<file path="config.mk">
export PLATFORM = ihp-sg13g2
export DESIGN_NAME = dda_traverse_ctrl
export DESIGN_NICKNAME = d
export VERILOG_FILES = /design/src/rtl/dda_traverse_ctrl.sv
export SDC_FILE = /design/constraint.sdc
export NUM_CORES = 1
export LEC_CHECK = 0
export BUFFER_PORTS_ARGS = -buffer_cell sg13g2_buf_2
export CORE_MARGIN = 22
export CORE_UTILIZATION = 48
export CTS_CLUSTER_SIZE = 5
export DETAILED_ROUTE_END_ITERATION = 7
export PLACE_DENSITY = 0.89
export SYNTH_ARGS = -nofsm -noshare
export SYNTH_HDL_FRONTEND = slang
export SYNTH_SLANG_ARGS = --single-unit
</file>
<file path="constraint.sdc">
create_clock -name clk -period 5.7 [get_ports clk]
set_input_delay 0.285 -clock clk [delete_from_list [all_inputs] [get_ports clk]]
set_output_delay 0.285 -clock clk [all_outputs]
set_load 0.005 [all_outputs]
</file>
<file path="src/rtl/dda_traverse_ctrl.sv">
// rtl/dda_traverse_ctrl.sv - per-ray register file and query/step sequencing for the 3D DDA voxel walk
// The combinational axis-choose/step datapath lives in the parent; this block holds state and handshakes.
module dda_traverse_ctrl #(
  parameter int W          = 32,
  parameter int STEP_CNT_W = 8
) (
  input  logic                  clk,
  input  logic                  rst,
  input  logic                  start_valid,
  output logic                  start_ready,
  input  logic [5:0]            ix0,
  input  logic [5:0]            iy0,
  input  logic [5:0]            iz0,
  input  logic                  sx0,
  input  logic                  sy0,
  input  logic                  sz0,
  input  logic [W-1:0]          next_x0,
  input  logic [W-1:0]          next_y0,
  input  logic [W-1:0]          next_z0,
  input  logic [W-1:0]          inc_x0,
  input  logic [W-1:0]          inc_y0,
  input  logic [W-1:0]          inc_z0,
  input  logic [STEP_CNT_W-1:0] max_steps,
  input  logic                  abort,
  output logic [5:0]            cur_ix,
  output logic [5:0]            cur_iy,
  output logic [5:0]            cur_iz,
  output logic                  cur_sx,
  output logic                  cur_sy,
  output logic                  cur_sz,
  output logic [W-1:0]          cur_next_x,
  output logic [W-1:0]          cur_next_y,
  output logic [W-1:0]          cur_next_z,
  output logic [W-1:0]          cur_inc_x,
  output logic [W-1:0]          cur_inc_y,
  output logic [W-1:0]          cur_inc_z,
  input  logic [5:0]            upd_ix,
  input  logic [5:0]            upd_iy,
  input  logic [5:0]            upd_iz,
  input  logic [W-1:0]          upd_next_x,
  input  logic [W-1:0]          upd_next_y,
  input  logic [W-1:0]          upd_next_z,
  input  logic [1:0]            upd_primary_sel,
  input  logic [2:0]            upd_face_id,
  output logic                  vox_req,
  output logic [4:0]            vox_x,
  output logic [4:0]            vox_y,
  output logic [4:0]            vox_z,
  input  logic                  vox_ack,
  input  logic                  vox_solid,
  output logic                  res_valid,
  input  logic                  res_ready,
  output logic                  res_hit,
  output logic                  res_oob,
  output logic                  res_timeout,
  output logic [5:0]            res_ix,
  output logic [5:0]            res_iy,
  output logic [5:0]            res_iz,
  output logic [2:0]            res_face,
  output logic [W-1:0]          res_t,
  output logic [STEP_CNT_W-1:0] res_steps
);

  typedef enum logic [1:0] {IDLE, QUERY, STEP, DONE} state_e;

  localparam logic [2:0] NO_FACE = 3'd7;

  state_e                state_q, state_d;
  logic [2:0][5:0]       idx_q, idx_d;
  logic [2:0]            sgn_q, sgn_d;
  logic [2:0][W-1:0]     tmr_q, tmr_d;
  logic [2:0][W-1:0]     inc_q, inc_d;
  logic [STEP_CNT_W-1:0] max_q, max_d;
  logic [STEP_CNT_W-1:0] cnt_q, cnt_d;
  logic [W-1:0]          t_q, t_d;
  logic [2:0]            face_q, face_d;
  logic                  hit_q, hit_d;
  logic                  oob_q, oob_d;
  logic                  to_q, to_d;
  logic                  out_of_bounds;

  // Bit 5 catches both index 32 and the 63 produced by stepping below 0.
  assign out_of_bounds = idx_q[0][5] | idx_q[1][5] | idx_q[2][5];

  always_ff @(posedge clk or posedge rst) begin
    if (rst) begin
      state_q <= IDLE;
      idx_q   <= '0;
      sgn_q   <= '0;
      tmr_q   <= '0;
      inc_q   <= '0;
      max_q   <= '0;
      cnt_q   <= '0;
      t_q     <= '0;
      face_q  <= NO_FACE;
      hit_q   <= 1'b0;
      oob_q   <= 1'b0;
      to_q    <= 1'b0;
    end else begin
      state_q <= state_d;
      idx_q   <= idx_d;
      sgn_q   <= sgn_d;
      tmr_q   <= tmr_d;
      inc_q   <= inc_d;
      max_q   <= max_d;
      cnt_q   <= cnt_d;
      t_q     <= t_d;
      face_q  <= face_d;
      hit_q   <= hit_d;
      oob_q   <= oob_d;
      to_q    <= to_d;
    end
  end

  always_comb begin
    state_d = state_q;
    idx_d   = idx_q;
    sgn_d   = sgn_q;
    tmr_d   = tmr_q;
    inc_d   = inc_q;
    max_d   = max_q;
    cnt_d   = cnt_q;
    t_d     = t_q;
    face_d  = face_q;
    hit_d   = hit_q;
    oob_d   = oob_q;
    to_d    = to_q;

    if (abort && (state_q != IDLE)) begin
      state_d = IDLE;
    end else begin
      case (state_q)
        IDLE: begin
          if (start_valid) begin
            idx_d   = {iz0, iy0, ix0};
            sgn_d   = {sz0, sy0, sx0};
            tmr_d   = {next_z0, next_y0, next_x0};
            inc_d   = {inc_z0, inc_y0, inc_x0};
            max_d   = max_steps;
            cnt_d   = '0;
            t_d     = '0;
            face_d  = NO_FACE;
            hit_d   = 1'b0;
            oob_d   = 1'b0;
            to_d    = 1'b0;
            state_d = QUERY;
          end
        end
        QUERY: begin
          if (out_of_bounds) begin
            oob_d   = 1'b1;
            state_d = DONE;
          end else if (vox_ack) begin
            if (vox_solid) begin
              hit_d   = 1'b1;
              state_d = DONE;
            end else if (cnt_q == max_q) begin
              to_d    = 1'b1;
              state_d = DONE;
            end else begin
              state_d = STEP;
            end
          end
        end
        STEP: begin
          idx_d = {upd_iz, upd_iy, upd_ix};
          tmr_d = {upd_next_z, upd_next_y, upd_next_x};
          case (upd_primary_sel)
            2'd0:    t_d = tmr_q[0];
            2'd1:    t_d = tmr_q[1];
            2'd2:    t_d = tmr_q[2];
            default: t_d = '0;
          endcase
          face_d  = upd_face_id;
          cnt_d   = cnt_q + STEP_CNT_W'(1);
          state_d = QUERY;
        end
        DONE: begin
          if (res_ready) state_d = IDLE;
        end
        default: state_d = IDLE;
      endcase
    end
  end

  assign start_ready = (state_q == IDLE);
  assign vox_req     = (state_q == QUERY) && !out_of_bounds;
  assign res_valid   = (state_q == DONE);

  assign cur_ix     = idx_q[0];
  assign cur_iy     = idx_q[1];
  assign cur_iz     = idx_q[2];
  assign cur_sx     = sgn_q[0];
  assign cur_sy     = sgn_q[1];
  assign cur_sz     = sgn_q[2];
  assign cur_next_x = tmr_q[0];
  assign cur_next_y = tmr_q[1];
  assign cur_next_z = tmr_q[2];
  assign cur_inc_x  = inc_q[0];
  assign cur_inc_y  = inc_q[1];
  assign cur_inc_z  = inc_q[2];

  assign vox_x = idx_q[0][4:0];
  assign vox_y = idx_q[1][4:0];
  assign vox_z = idx_q[2][4:0];

  // Indices never move in DONE, so the live registers double as the frozen result.
  assign res_hit     = hit_q;
  assign res_oob     = oob_q;
  assign res_timeout = to_q;
  assign res_ix      = idx_q[0];
  assign res_iy      = idx_q[1];
  assign res_iz      = idx_q[2];
  assign res_face    = face_q;
  assign res_t       = t_q;
  assign res_steps   = cnt_q;

endmodule

</file>
<file path="ihp-sg13g2_excerpts/config.mk">
# Excerpt of ihp-sg13g2/config.mk
# A value set with ?= is a default, which the design's own settings replace.
export DONT_USE_CELLS += \
sg13g2_lgcp_1 \
sg13g2_sighold \
sg13g2_slgcp_1 \
sg13g2_dfrbp_2
export MIN_ROUTING_LAYER    ?= Metal2
export MAX_ROUTING_LAYER    ?= Metal5
</file>
<file path="ihp-sg13g2_excerpts/tech.lef">
# Excerpt of ihp-sg13g2/lef/sg13g2_tech.lef
LAYER Metal1
  TYPE ROUTING ;
  DIRECTION HORIZONTAL ;
  PITCH 0.42 ;
  WIDTH 0.16 ;
END Metal1
LAYER Metal2
  TYPE ROUTING ;
  DIRECTION VERTICAL ;
  PITCH 0.48 ;
  WIDTH 0.20 ;
END Metal2
LAYER Metal3
  TYPE ROUTING ;
  DIRECTION HORIZONTAL ;
  PITCH 0.42 ;
  WIDTH 0.20 ;
END Metal3
LAYER Metal4
  TYPE ROUTING ;
  DIRECTION VERTICAL ;
  PITCH 0.48 ;
  WIDTH 0.20 ;
END Metal4
LAYER Metal5
  TYPE ROUTING ;
  DIRECTION HORIZONTAL ;
  PITCH 0.42 ;
  WIDTH 0.20 ;
END Metal5
# Excerpt of ihp-sg13g2/lef/sg13g2_stdcell.lef
SITE CoreSite
  CLASS CORE ;
  SIZE 0.48 BY 3.78 ;
END CoreSite
</file>
<file path="ihp-sg13g2_excerpts/setRC.tcl">
# Excerpt of ihp-sg13g2/setRC.tcl
# kohm/um and pF/um, for estimates until the routed wires are extracted.
set_layer_rc -layer Metal2 -resistance 2.53519E-03 -capacitance 1.69121E-04
set_layer_rc -layer Metal3 -resistance 1.54329E-03 -capacitance 1.82832E-04
set_layer_rc -layer Metal4 -resistance 6.31424E-04 -capacitance 1.66454E-04
set_layer_rc -layer Metal5 -resistance 6.84051E-04 -capacitance 8.57431E-05
set_wire_rc -signal -resistance 2.07259E-03 -capacitance 1.73072E-04
set_wire_rc -clock -resistance 2.48603E-03 -capacitance 1.44812E-04
</file>
<file path="ihp-sg13g2_excerpts/cells.lib">
/* An excerpt, not the whole library; the values are those that the flow read. Cells: for some kinds
   of gate, the type with the most total area after synthesis of run 1. It also covers part of the
   worst setup path after layout of run 1. Delay tables are given for some arcs of that path, cut to
   the rows and columns near its slews and loads. Of an arc's conditions, only those that set its
   delay on the path are kept. The other tables are samples, cut to their first index points. Other
   cells, attributes and tables are omitted. */
/* ihp-sg13g2/lib/sg13g2_stdcell_typ_1p20V_25C.lib */
library (sg13g2_stdcell_typ_1p20V_25C) {
  delay_model : table_lookup;
  capacitive_load_unit (1,pf);
  leakage_power_unit : "1pW";
  time_unit : "1ns";
  voltage_unit : "1V";
  nom_temperature : 25;
  nom_voltage : 1.2;
  operating_conditions (sg13g2_stdcell_typ_1p20V_25C) {
    process : 1;
    temperature : 25;
    voltage : 1.2;
  }
  lu_table_template (TIMING_DELAY_7x7ds1) {
    variable_1 : input_net_transition;
    variable_2 : total_output_net_capacitance;
  }
  power_lut_template (passive_POWER_7x1ds1) {
    variable_1 : input_transition_time;
  }
  cell (sg13g2_a21oi_2) {
    area : 14.5152;
    pin (Y) {
      direction : "output";
      function : "!((A1*A2)+B1)";
      timing () {
        related_pin : "A2";
        timing_sense : negative_unate;
        timing_type : combinational;
        cell_rise (TIMING_DELAY_7x7ds1) {
          index_1 ("0.0186, 0.0966");
          index_2 ("0.001, 0.0468");
          values ( \
            "0.0509954, 0.185723", \
            "0.0785486, 0.218856" \
          );
        }
      }
    }
    pin (A1) {
      direction : "input";
      capacitance : 0.00581304;
    }
    pin (A2) {
      direction : "input";
      capacitance : 0.00608028;
    }
    pin (B1) {
      direction : "input";
      capacitance : 0.00564011;
    }
  }
  cell (sg13g2_a22oi_1) {
    area : 10.8486;
    cell_leakage_power : 138.865;
    pin (Y) {
      direction : "output";
      function : "!((A1*A2)+(B1*B2))";
    }
    pin (A1) {
      direction : "input";
      capacitance : 0.00310361;
    }
    pin (A2) {
      direction : "input";
      capacitance : 0.00309569;
    }
    pin (B1) {
      direction : "input";
      capacitance : 0.00303787;
    }
    pin (B2) {
      direction : "input";
      capacitance : 0.00301539;
    }
  }
  cell (sg13g2_buf_1) {
    area : 7.2576;
    pin (X) {
      direction : "output";
      function : "A";
      timing () {
        related_pin : "A";
        timing_sense : positive_unate;
        timing_type : combinational;
        cell_rise (TIMING_DELAY_7x7ds1) {
          index_1 ("0.0186, 0.0966, 0.174, 0.3294");
          index_2 ("0.0234, 0.039, 0.0648, 0.108, 0.18");
          values ( \
            "0.115315, 0.158891, 0.230819, 0.350969, 0.551218", \
            "0.149228, 0.192875, 0.26469, 0.385024, 0.585176", \
            "0.170779, 0.214343, 0.286279, 0.406452, 0.606907", \
            "0.202704, 0.246186, 0.317797, 0.437829, 0.63809" \
          );
        }
      }
    }
    pin (A) {
      direction : "input";
      capacitance : 0.00226339;
    }
  }
  cell (sg13g2_dfrbpq_1) {
    area : 48.9888;
    cell_leakage_power : 510.516;
    pin (Q) {
      direction : "output";
      function : "IQ";
      timing () {
        related_pin : "CLK";
        timing_sense : non_unate;
        timing_type : rising_edge;
        cell_rise (TIMING_DELAY_7x7ds1) {
          index_1 ("0.0186, 0.0966, 0.174");
          index_2 ("0.001, 0.0234");
          values ( \
            "0.156312, 0.221556", \
            "0.193883, 0.259702", \
            "0.219552, 0.28525" \
          );
        }
      }
    }
    pin (CLK) {
      direction : "input";
      capacitance : 0.00276968;
      internal_power () {
        rise_power (passive_POWER_7x1ds1) {
          index_1 ("0.0186, 0.0966, 0.174");
          values ( \
            "0.0110468, 0.0106605, 0.0106869" \
          );
        }
      }
    }
    pin (D) {
      direction : "input";
      capacitance : 0.00141962;
    }
    pin (RESET_B) {
      direction : "input";
      capacitance : 0.00508666;
    }
    ff (IQ,IQN) {
      clear : "RESET_B'";
      clocked_on : "CLK";
      next_state : "D";
    }
  }
  cell (sg13g2_mux2_1) {
    area : 18.144;
    cell_leakage_power : 246.339;
    pin (X) {
      direction : "output";
      function : "(!S*A0)+(S*A1)";
      timing () {
        related_pin : "S";
        timing_sense : negative_unate;
        timing_type : combinational;
        when : "(A0 * !A1)";
        cell_fall (TIMING_DELAY_7x7ds1) {
          index_1 ("0.174, 0.3294");
          index_2 ("0.001, 0.0234");
          values ( \
            "0.193266, 0.259153", \
            "0.223782, 0.289763" \
          );
        }
      }
    }
    pin (A0) {
      direction : "input";
      capacitance : 0.00278055;
    }
    pin (A1) {
      direction : "input";
      capacitance : 0.00288461;
    }
    pin (S) {
      direction : "input";
      capacitance : 0.00505031;
    }
  }
  cell (sg13g2_nand2b_2) {
    area : 14.5152;
    pin (Y) {
      direction : "output";
      function : "!(!A_N*B)";
      timing () {
        related_pin : "B";
        timing_sense : negative_unate;
        timing_type : combinational;
        cell_fall (TIMING_DELAY_7x7ds1) {
          index_1 ("0.0966, 0.174");
          index_2 ("0.001, 0.0468");
          values ( \
            "0.0485484, 0.170376", \
            "0.0602434, 0.206255" \
          );
        }
      }
    }
    pin (A_N) {
      direction : "input";
      capacitance : 0.00219968;
    }
    pin (B) {
      direction : "input";
      capacitance : 0.00561566;
    }
  }
}
</file>
# Word-level counts from Yosys, hierarchy flattened
# Index checks and enable logic that the tools add are counted.
# Widths: inputs -> output; s select.
dict set report totals {
  ff_bits 269
  output_inout_bits 295
  word_cells 83
}
dict set report op_classes {
  n_addsub 1
  n_eq_ne 16
  n_mux 31
  n_bitwise 3
  reduce_logical 14
}
# op n
set op_table {}
lappend op_table {{$pmux 96 s2} 1}
lappend op_table {{$mux 96} 1}
lappend op_table {{$pmux 32 s3} 1}
lappend op_table {{$pmux 32 s2} 1}
lappend op_table {{$pmux 18 s2} 1}
lappend op_table {{$mux 32} 1}
lappend op_table {{$mux 18} 1}
lappend op_table {{$pmux 8 s2} 1}
lappend op_table {{$ne 2x2->1 const B} 7}
lappend op_table {{$mux 1} 11}
lappend op_table {{$mux 2} 5}
lappend op_table {{$reduce_and 3->1} 3}
lappend op_table {{$add 8x1->8 const B} 1}
lappend op_table {{$eq 8x8->1} 1}
lappend op_table {{$mux 8} 1}
lappend op_table {{$pmux 2 s4} 1}
lappend op_table {{$reduce_and 7->1} 1}
lappend op_table {{$eq 2x2->1 const B} 3}
lappend op_table {{$pmux 1 s2} 3}
lappend op_table {{$pmux 3 s2} 1}
lappend op_table {{$reduce_and 6->1} 1}
lappend op_table {{$reduce_bool 2->1} 3}
lappend op_table {{$eq 2x1->1 const B} 2}
lappend op_table {{$logic_not 2->1} 2}
lappend op_table {{9 further kinds} 11}

# Depth between registers and ports, before layout
# Gate-level depths: netlist of run 1.
dict set report logic_depth {
  depth_word 7
  depth_mapped 7
}

# Worst setup path after synthesis of run 1
# No wires, ideal clock.
dict set report synth_timing {
  kind {input-to-reg}
  start {input port abort}
  end {register cnt_q[7], in the netlist res_steps[7]}
  setup_time_ns 0.122
  arrival_time_ns 0.972
  slack_ns 4.607
  path_stages 6
  path_cell_list {buf_8 nand2b_2 a21o_1 buf_4 nor4_2 mux2_1}
}
dict set report synth_via {
  elab_chain_cells 3
}
# element line
set synth_lines {}
lappend synth_lines {{from (decl)} 24} ;# input logic abort,
lappend synth_lines {{$logic_and 1x1->1} 129} ;# if (abort && (state_q != IDLE)) begin
lappend synth_lines {{$not 1->1 (no source line)} -}
lappend synth_lines {{$reduce_and 3->1 (no source line)} -}
lappend synth_lines {{to (signal assigned)} 106} ;# cnt_q <= cnt_d;
lappend synth_lines {{to (decl)} 74} ;# logic [STEP_CNT_W-1:0] cnt_q, cnt_d;
# No other way between the ends.
# A chain may end at the register's enable or synchronous reset.

# Worst setup path after layout of run 1
dict set report layout_timing {
  start {register state_q[1]}
  end {register tmr_q, in the netlist cur_next_x[12]}
}
dict set report layout_via {
  elab_chain_cells 4
  word_cells_on_any_way 9
  cone_classes {2 x eq/ne; 1 x mux; 1 x bitwise; 5 x reduce/logical}
}
# element line
set layout_lines {}
lappend layout_lines {{from (decl)} 68} ;# state_e state_q, state_d;
lappend layout_lines {{from (signal assigned)} 100} ;# state_q <= state_d;
lappend layout_lines {{parallel branches: the longest is 4 deep, another holds $reduce_and 3->1} -}
lappend layout_lines {{to (signal assigned)} 103} ;# tmr_q <= tmr_d;
lappend layout_lines {{to (decl)} 71} ;# logic [2:0][W-1:0] tmr_q, tmr_d;
# Parallel ways; which one is timed is not known.

# The excerpt's cells in the synthesized netlist of run 1
# lib_cell n area_um2
set synth_cell_usage {}
lappend synth_cell_usage {dfrbpq_1 269 13178.0}
lappend synth_cell_usage {mux2_1 281 5098.5}
lappend synth_cell_usage {a22oi_1 77 835.3}
lappend synth_cell_usage {buf_1 37 268.5}
lappend synth_cell_usage {nand2b_2 2 29.0}
lappend synth_cell_usage {a21oi_2 1 14.5}
lappend synth_cell_usage {{types not in the excerpt (26)} 304 2946.6}
lappend synth_cell_usage {{all cells} 971 22370.5}

# Cell delays on the worst setup path of the routed design of run 1
# With extracted wires. A load is pins plus wire; the timer also models wire resistance, so a delay can differ from the table's value at that load.
dict set report layout_launch {
  kind {reg-to-reg}
  launch_clk_at_ns 0.3201
}
# lib_cell pins edges wire_delay_in_ns in_slew_ns output_load_pF cell_delay_ns
set layout_path_arcs {}
lappend layout_path_arcs {dfrbpq_1 {CLK -> Q} {rise -> rise} 0.0000 0.0244 0.0217 0.2194}
lappend layout_path_arcs {buf_1 {A -> X} {rise -> rise} 0.0002 0.0953 0.0386 0.1911}
lappend layout_path_arcs {nand2b_2 {B -> Y} {rise -> fall} 0.0002 0.1627 0.0127 0.0948}
lappend layout_path_arcs {a21oi_2 {A2 -> Y} {fall -> rise} 0.0001 0.0705 0.0465 0.2059}
lappend layout_path_arcs {buf_1 {A -> X} {rise -> rise} 0.0020 0.2131 0.0674 0.3000}
lappend layout_path_arcs {buf_1 {A -> X} {rise -> rise} 0.0018 0.2785 0.0458 0.2536}
lappend layout_path_arcs {buf_1 {A -> X} {rise -> rise} 0.0020 0.1921 0.0462 0.2378}
lappend layout_path_arcs {buf_1 {A -> X} {rise -> rise} 0.0006 0.1933 0.0422 0.2269}
lappend layout_path_arcs {mux2_1 {S -> X} {rise -> fall} 0.0002 0.1772 0.0062 0.2091}
dict set report layout_capture {
  arrival_time_ns 2.2658
  t_required_ns 5.9009
  slack_ns 3.6350
}

==> impl_metrics.xml, run 1 <==
<?xml version="1.0" encoding="UTF-8"?>
<metrics>
  <group name="outcome">
    <metric name="run_status" unit="">completed</metric>
  </group>
  <group name="synth">
    <metric name="dominantRegCellSynth" unit="">sg13g2_dfrbpq_1</metric>
    <metric name="synth_top_cell_area_share" unit="">0.589</metric>
    <metric name="yosysMostFrequentCell" unit="">sg13g2_mux2_1</metric>
    <metric name="synth.net_count" unit="">1318</metric>
    <metric name="post-synth-top-area-cell" unit="">sg13g2_dfrbpq_1</metric>
    <metric name="count_of_state_elements_after_synthesis" unit="">269</metric>
    <metric name="netlist_top_cells_area" unit="">sg13g2_dfrbpq_1 59%, sg13g2_mux2_1 23%, sg13g2_a22oi_1 3.7%</metric>
    <metric name="synth.distinct_cells" unit="">32</metric>
    <metric name="syn_area" unit="mm2">0.0224</metric>
    <metric name="post_syn_instances" unit="">971</metric>
    <metric name="synth_common_cells" unit="">281 x sg13g2_mux2_1, 269 x sg13g2_dfrbpq_1, 82 x sg13g2_o21ai_1, 77 x sg13g2_a22oi_1, 55 x sg13g2_inv_1</metric>
    <metric name="syn_avg_cell_area" unit="um2">23.0</metric>
    <metric name="synth.yosys.seq_area_share" unit="">0.589</metric>
    <metric name="ys_warn_count" unit="">1</metric>
  </group>
  <group name="setup_path">
    <metric name="worst_setup_path_start_kind" unit="">flop</metric>
    <metric name="worstPathRequired" unit="ps">5900</metric>
    <metric name="worst_setup_path_type" unit="">flop to flop</metric>
    <metric name="worst_path_largest_cell_delay" unit="ps">300</metric>
    <metric name="setup.worst_path.end_class" unit="">flop</metric>
    <metric name="cpLargestDelayFamily" unit="">buffers and inverters</metric>
    <metric name="timing.critical_path.slowest_stage_cell" unit="">sg13g2_buf_1</metric>
    <metric name="critical_path_buffers_and_inverters" unit="">5</metric>
    <metric name="worst_path_most_repeated_cell" unit="">sg13g2_buf_1</metric>
    <metric name="timing.critical_path.cells" unit="">buf_1 &gt; nand2b_2 &gt; a21oi_2 &gt; buf_1 &gt; buf_1 &gt; buf_1 &gt; buf_1 &gt; mux2_1</metric>
    <metric name="arrival" unit="ps">2270</metric>
    <metric name="crit_path_max_fanout" unit="">8</metric>
  </group>
  <group name="timing">
    <metric name="fanout_violations" unit="">0</metric>
    <metric name="clock.fmax" unit="MHz">484</metric>
    <metric name="slew_headroom" unit="">0.791</metric>
    <metric name="maxSlewViolCount" unit="">0</metric>
    <metric name="clock-skew-final" unit="ps">8.99</metric>
    <metric name="finalCriticalPeriod" unit="ps">2060</metric>
    <metric name="hold_ws" unit="ps">111</metric>
    <metric name="finalSetupViolations" unit="">0</metric>
    <metric name="setup-tns-final" unit="ps">0</metric>
    <metric name="crit_share_post_route" unit="">0.362</metric>
    <metric name="hold_viol_final" unit="">0</metric>
    <metric name="max_slew.worst_pin.slew" unit="ps">525</metric>
    <metric name="rsz0062_at_grt" unit="">no</metric>
  </group>
  <group name="cells_and_area">
    <metric name="area_growth" unit="%">37.0</metric>
    <metric name="antennaDiodeCount" unit="">0</metric>
    <metric name="finalInstanceArea" unit="mm2">0.0307</metric>
    <metric name="instances_no_fill" unit="">1703</metric>
    <metric name="nets" unit="">2049</metric>
    <metric name="post_route_cells_drive_above_1_share" unit="">0.419</metric>
    <metric name="post-route-util" unit="">0.672</metric>
  </group>
  <group name="placed_design">
    <metric name="gp_congestion" unit="">0.679</metric>
    <metric name="dp_hpwl" unit="um">57400</metric>
    <metric name="placed_area" unit="mm2">0.0279</metric>
    <metric name="placed_cells" unit="">1637</metric>
    <metric name="numPortBuffers" unit="">641</metric>
  </group>
  <group name="clock_network">
    <metric name="clock_sink_count" unit="">269</metric>
    <metric name="cts_post_setup_buffers_inserted" unit="">0</metric>
    <metric name="clk_latency" unit="ps">320</metric>
    <metric name="cts_tree" unit="">done</metric>
    <metric name="path_clk_slew" unit="ps">20</metric>
    <metric name="tritoncts.num_buffers" unit="">63</metric>
    <metric name="cts_resized" unit="">0</metric>
    <metric name="ctsLongestPathBuffers" unit="">3</metric>
    <metric name="cts-htree-levels" unit="">3</metric>
    <metric name="hold_buffers" unit="">0</metric>
    <metric name="clockRootBuffer" unit="">sg13g2_buf_8</metric>
  </group>
  <group name="floorplan">
    <metric name="placement_rows" unit="">56</metric>
    <metric name="floorplan.die_area" unit="mm2">0.0675</metric>
    <metric name="die_height" unit="um">260</metric>
    <metric name="fp.dieW" unit="um">260</metric>
    <metric name="initial_utilization" unit="">0.490</metric>
    <metric name="tap-cell-count" unit="">0</metric>
    <metric name="coreArea" unit="mm2">0.0456</metric>
    <metric name="floorplan.io_pins" unit="">642</metric>
  </group>
  <group name="routing">
    <metric name="route.vias.total" unit="">10800</metric>
    <metric name="number_of_drc_markers_in_iteration_0" unit="">736</metric>
    <metric name="drt-wirelength-per-cell" unit="um">42.2</metric>
    <metric name="drt_drc_violations_left" unit="">0</metric>
    <metric name="viasPerCell" unit="">6.35</metric>
    <metric name="metal3_wirelength" unit="um">33800</metric>
    <metric name="wl_metal2" unit="um">35500</metric>
    <metric name="routed-wl-metal4" unit="um">2530</metric>
    <metric name="wl" unit="um">71900</metric>
    <metric name="ant_nets" unit="">0</metric>
    <metric name="drtPass1Iterations" unit="">4</metric>
  </group>
  <group name="grt">
    <metric name="groute.usage.overall" unit="">0.134</metric>
    <metric name="grt_pass1_wl" unit="um">100000</metric>
    <metric name="antenna_violations_before_repair" unit="">0</metric>
    <metric name="grt_start_max_net_pins" unit="">9</metric>
    <metric name="grt_overflow_total" unit="">0</metric>
    <metric name="first_global_vias" unit="">11100</metric>
  </group>
  <group name="pwr">
    <metric name="power_density" unit="mW/mm2">284</metric>
    <metric name="p_leak" unit="nW">1240</metric>
    <metric name="worst_vdd_ir" unit="V">0.00527</metric>
  </group>
  <group name="run">
    <metric name="cap_violations" unit="">0</metric>
  </group>
  <group name="worst_hold_path">
    <metric name="timing.hold.worst.class" unit="">input port to flop</metric>
  </group>
</metrics>
where the power goes:
part / internal [mW] / switching [mW] / total, mW
combinational: 1.26 / 1.04 / 2.30
clock: 1.53 / 0.651 / 2.18
sequential: 3.77 / 0.464 / 4.23
state kept, by name, summed over array words and instances, names as in the netlist, 8 cells and up:
name	flops
cur_inc_x	32
cur_inc_y	32
cur_inc_z	32
cur_next_x	32
cur_next_y	32
cur_next_z	32
max_q	8
res_steps	8
res_t	32
metal layers:
| metal | track usage | share of wire | vias to the layer above |
|---|---|---|---|
| Metal4 | 0.00472 | 0.035 | 2 |
| Metal1 | - | - | 5096 |
| Metal3 | 0.221 | 0.47 | 346 |
| Metal5 | 0 | 0.000042 | - |
| Metal2 | 0.321 | 0.49 | 5366 |
cell usage in the layout (no fill, tap or decap):
cell / instances
sg13g2_nor4_2: 2
sg13g2_and2_1: 7
sg13g2_a21o_1: 3
sg13g2_nand2b_1: 3
sg13g2_nand2_1: 40
sg13g2_nor2_2: 2
sg13g2_buf_16: 56
sg13g2_nor3_1: 7
sg13g2_buf_1: 126
sg13g2_dfrbpq_1: 269
sg13g2_a21oi_2: 1
sg13g2_or3_1: 1
sg13g2_mux2_1: 281
sg13g2_buf_8: 9
sg13g2_a21oi_1: 7
sg13g2_xnor2_1: 1
sg13g2_a22oi_1: 77
sg13g2_nor4_1: 2
sg13g2_and4_1: 1
sg13g2_buf_2: 641
sg13g2_nor2b_1: 1
sg13g2_nand2b_2: 2
sg13g2_a221oi_1: 1
sg13g2_o21ai_1: 82
sg13g2_nand4_1: 1
sg13g2_or2_1: 1
sg13g2_xor2_1: 8
sg13g2_nand3_1: 3
sg13g2_nor2_1: 10
sg13g2_inv_1: 56
sg13g2_nor3_2: 1
sg13g2_nand3b_1: 1
kinds of logic (layout without fill, tap and decap cells):
group                  Yosys count  count (layout)  share of synthesized area
flip-flops                     269             269                      0.589
AO/OA/AOI/OAI                  171             171                     0.0764
AND/OR/NAND/NOR                 85              85                     0.0333
multiplexers                   281             281                      0.228
buffers and inverters          156             888                     0.0674
XOR/XNOR                         9               9                    0.00584
worst paths after layout:
check	startpoint	to	slack [ps]	cells past startpoint
min in group asynchronous	rst	res_steps[2]	460	3
max in group asynchronous	rst	cur_next_y[19]	4130	7
worst min-delay path	upd_face_id[2]	res_face[2]	110	2
worst max-delay path	state_q[1]	cur_next_x[12]	3640	8
worst max register to register	state_q[1]	cur_next_x[12]	3640	8
worst min register to register	res_t[21]	res_t[21]	280	2
layout make-up:
type	instances	area, um2
timing repair buffer	767	6730
inverter	55	299
clock buffer	65	2750
multi-input combinational	546	7690
clock inverter	1	5.44
fill	1892	15000
sequential	269	13200
worst register-to-register path, delay by kind of cell, from the launching register on:
family	cells	stage delay, ps
compound gates	1	210
buf+inv	5	1220
flops	1	220
mux	1	210
simple gates	1	90
stage by stage:
step                setup slack (ps)  total power, mW
floorplan                        665             5.33
CTS                             3610             8.70
global route                    3480             8.99
global placement                3680             6.36
finish                          3640             8.71
detailed placement              3590             6.45
(Power assumes the default switching activity.)
==> run 2: changes to the inputs <==
--- a/config.mk
+++ b/config.mk
@@ -5,6 +5,7 @@
 export SDC_FILE = /design/constraint.sdc
 export NUM_CORES = 1
 export LEC_CHECK = 0
+export ABC_AREA = 1
 export BUFFER_PORTS_ARGS = -buffer_cell sg13g2_buf_2
 export CORE_MARGIN = 22
 export CORE_UTILIZATION = 48
==> constraint.sdc (replaced) <==
create_clock -name clk -period 2 [get_ports clk]
set_input_delay 0.1 -clock clk [delete_from_list [all_inputs] [get_ports clk]]
set_output_delay 0.1 -clock clk [all_outputs]
set_load 0.005 [all_outputs]
==> impl_metrics.xml, run 2 <==
<?xml version="1.0" encoding="UTF-8"?>
<metrics>
  <group name="outcome">
    <metric name="run_status" unit="">completed</metric>
  </group>
  <group name="routing">
    <metric name="number_of_drc_markers_in_iteration_0" unit="">1422</metric>
    <metric name="drt-wirelength-per-cell" unit="um">43.1</metric>
    <metric name="drtPass1Iterations" unit="">5</metric>
    <metric name="ant_nets" unit="">0</metric>
    <metric name="drt_drc_violations_left" unit="">0</metric>
    <metric name="wl" unit="um">88700</metric>
    <metric name="viasPerCell" unit="">6.73</metric>
    <metric name="route.vias.total" unit="">13800</metric>
  </group>
  <group name="synth">
    <metric name="synth.yosys.seq_area_share" unit="">0.598</metric>
    <metric name="yosysMostFrequentCell" unit="">sg13g2_dfrbpq_1</metric>
    <metric name="ys_warn_count" unit="">1</metric>
    <metric name="synth.net_count" unit="">1483</metric>
    <metric name="synth_top_cell_area_share" unit="">0.598</metric>
    <metric name="synth.distinct_cells" unit="">26</metric>
    <metric name="count_of_state_elements_after_synthesis" unit="">269</metric>
    <metric name="post_syn_instances" unit="">1136</metric>
    <metric name="post-synth-top-area-cell" unit="">sg13g2_dfrbpq_1</metric>
    <metric name="syn_avg_cell_area" unit="um2">19.4</metric>
    <metric name="syn_area" unit="mm2">0.0220</metric>
    <metric name="dominantRegCellSynth" unit="">sg13g2_dfrbpq_1</metric>
    <metric name="netlist_top_cells_area" unit="">sg13g2_dfrbpq_1 60%, sg13g2_mux2_1 8.8%, sg13g2_nand2_1 6.2%</metric>
    <metric name="synth_common_cells" unit="">269 x sg13g2_dfrbpq_1, 187 x sg13g2_nand2_1, 107 x sg13g2_mux2_1, 81 x sg13g2_o21ai_1, 76 x sg13g2_a21oi_1</metric>
  </group>
  <group name="floorplan">
    <metric name="floorplan.die_area" unit="mm2">0.0667</metric>
    <metric name="floorplan.io_pins" unit="">642</metric>
    <metric name="initial_utilization" unit="">0.486</metric>
    <metric name="fp.dieW" unit="um">258</metric>
    <metric name="coreArea" unit="mm2">0.0453</metric>
    <metric name="die_height" unit="um">258</metric>
    <metric name="tap-cell-count" unit="">0</metric>
    <metric name="placement_rows" unit="">56</metric>
  </group>
  <group name="setup_path">
    <metric name="crit-reg2reg-launch" unit="">state_q[1]</metric>
    <metric name="reg2reg_depth" unit="">7</metric>
    <metric name="worst_setup_path_start_kind" unit="">flop</metric>
    <metric name="timing.critical_path.cells" unit="">nor2_1 &gt; nand2_2 &gt; buf_2 &gt; buf_1 &gt; buf_1 &gt; buf_1 &gt; mux2_1</metric>
    <metric name="worst_path_most_repeated_cell" unit="">sg13g2_buf_1</metric>
    <metric name="worstPathRequired" unit="ps">2200</metric>
    <metric name="cpLargestDelayFamily" unit="">buffers and inverters</metric>
    <metric name="worst_path_largest_cell_delay" unit="ps">290</metric>
    <metric name="crit_path_max_fanout" unit="">8</metric>
    <metric name="timing.critical_path.slowest_stage_cell" unit="">sg13g2_buf_1</metric>
    <metric name="crit_startpoint" unit="">state_q[1]</metric>
    <metric name="critical_path_buffers_and_inverters" unit="">4</metric>
    <metric name="timing.critical_path.depth" unit="">7</metric>
    <metric name="setup.worst_path.end_class" unit="">flop</metric>
    <metric name="worst_setup_path_type" unit="">flop to flop</metric>
    <metric name="arrival" unit="ps">2120</metric>
  </group>
  <group name="placed_design">
    <metric name="numPortBuffers" unit="">641</metric>
    <metric name="gp_congestion" unit="">0.643</metric>
    <metric name="placed_area" unit="mm2">0.0281</metric>
    <metric name="dp_hpwl" unit="um">60200</metric>
  </group>
  <group name="pwr">
    <metric name="p_leak" unit="nW">1110</metric>
    <metric name="worst_vdd_ir" unit="V">0.0129</metric>
    <metric name="power_density" unit="mW/mm2">759</metric>
  </group>
  <group name="clock_network">
    <metric name="clockRootBuffer" unit="">sg13g2_buf_8</metric>
    <metric name="clock_sink_count" unit="">269</metric>
    <metric name="cts_tree" unit="">done</metric>
    <metric name="ctsLongestPathBuffers" unit="">3</metric>
    <metric name="clk_latency" unit="ps">330</metric>
    <metric name="path_clk_slew" unit="ps">30</metric>
    <metric name="tritoncts.num_buffers" unit="">63</metric>
    <metric name="cts-htree-levels" unit="">3</metric>
  </group>
  <group name="worst_hold_path">
    <metric name="worstHoldPathCells" unit="">3</metric>
    <metric name="timing.hold.worst.class" unit="">input port to flop</metric>
    <metric name="hold_path_startpoint" unit="">next_z0[30]</metric>
  </group>
  <group name="timing">
    <metric name="maxSlewViolCount" unit="">0</metric>
    <metric name="crit_share_post_route" unit="">0.961</metric>
    <metric name="clock.fmax" unit="MHz">520</metric>
    <metric name="max_slew.worst_pin.slew" unit="ps">595</metric>
    <metric name="fanout_violations" unit="">0</metric>
    <metric name="rsz0062_at_grt" unit="">no</metric>
    <metric name="hold_viol_final" unit="">0</metric>
    <metric name="finalSetupViolations" unit="">0</metric>
    <metric name="setup-tns-final" unit="ps">0</metric>
    <metric name="finalCriticalPeriod" unit="ps">1920</metric>
    <metric name="slew_headroom" unit="">0.763</metric>
    <metric name="clock-skew-final" unit="ps">8.07</metric>
  </group>
  <group name="grt">
    <metric name="groute.usage.overall" unit="">0.169</metric>
    <metric name="first_global_vias" unit="">13100</metric>
    <metric name="antenna_violations_before_repair" unit="">0</metric>
    <metric name="grt_overflow_total" unit="">0</metric>
    <metric name="grt_pass1_wl" unit="um">122000</metric>
    <metric name="grt_start_max_net_pins" unit="">9</metric>
  </group>
  <group name="cells_and_area">
    <metric name="post_route_cells_drive_above_1_share" unit="">0.360</metric>
    <metric name="area_growth" unit="%">51.8</metric>
    <metric name="antennaDiodeCount" unit="">0</metric>
    <metric name="layout_common_cells" unit="">656 x sg13g2_buf_2, 269 x sg13g2_dfrbpq_1, 187 x sg13g2_nand2_1, 162 x sg13g2_dlygate4sd3_1, 145 x sg13g2_buf_1</metric>
    <metric name="nets" unit="">2404</metric>
    <metric name="final_common_cell" unit="">sg13g2_buf_2</metric>
    <metric name="finalInstanceArea" unit="mm2">0.0335</metric>
  </group>
  <group name="run">
    <metric name="cap_violations" unit="">0</metric>
  </group>
</metrics>
==> run 2: path summary, 6_finish.rpt <==
kind                                  endpoint  slack (ps)
worst max register to register   cur_inc_z[31]          80
min in group asynchronous       cur_next_x[13]         420
worst min-delay path            cur_next_z[30]          20
worst max-delay path             cur_inc_z[31]          80
worst min register to register       res_t[31]         290
max in group asynchronous         cur_inc_y[2]         840
==> run 2: logic make-up after synthesis <==
kind of cell              synth area share
AOI/OAI and AO/OA                    0.146
and+or+nand+nor                     0.0977
DFF                                  0.598
buffers and inverters               0.0653
muxes                               0.0881
xor gates and xnor gates           0.00527
==> run 2: area by class of cell <==
type / count / area (um2)
clock buffers: 65 / 2750
repair buffers: 967 / 9710
flip-flops and latches: 269 / 13200
inverters: 68 / 392
multi-input cells: 688 / 7430
clock inverters: 1 / 5.44
fillers: 1674 / 11900
==> run 2: what timing repair did <==
item | 4_1_cts | 5_1_grt
setup buffers | 0 | 0
setup endpoints to repair | 0 | 5
gates resized for setup | 0 | 2
hold buffers | 161 | 1
hold endpoints to repair | 142 | 1
==> run 2: through the flow <==
stage,util,hold WS [ps],worst slack [ps],instances,total power [mW]
floorplan,-,181,513,1136,14.6
global placement,0.619,244,426,1830,17.8
detailed placement,0.619,252,324,1830,18.1
CTS,0.738,1.13,145,2057,24.7
global route,0.738,2.32,11.7,2058,26.2
finish,0.738,17.9,77.2,2058,25.4
==> run 2: worst reg2reg max path: cells and delay by family (launching register included) <==
| family | cells | stage delay, ps |
|---|---|---|
| buf+inv | 4 | 1040 |
| simple gates | 2 | 240 |
| mux | 1 | 260 |
| flops | 1 | 250 |
==> run 2: power breakdown <==
group / internal (mW) / switching (mW) / total [mW]
registers: 10.7 / 1.44 / 12.2
logic: 3.41 / 3.42 / 6.84
clock network: 4.36 / 2.01 / 6.37
==> run 2: per-layer routing <==
layer,track usage,vias up,routed length [um],part of all wire
Metal1,-,5943,-,-
Metal2,0.462,6842,46100,0.52
Metal3,0.215,1050,32600,0.37
Metal4,0.0301,8,9910,0.11
Metal5,0,-,72,0.00081
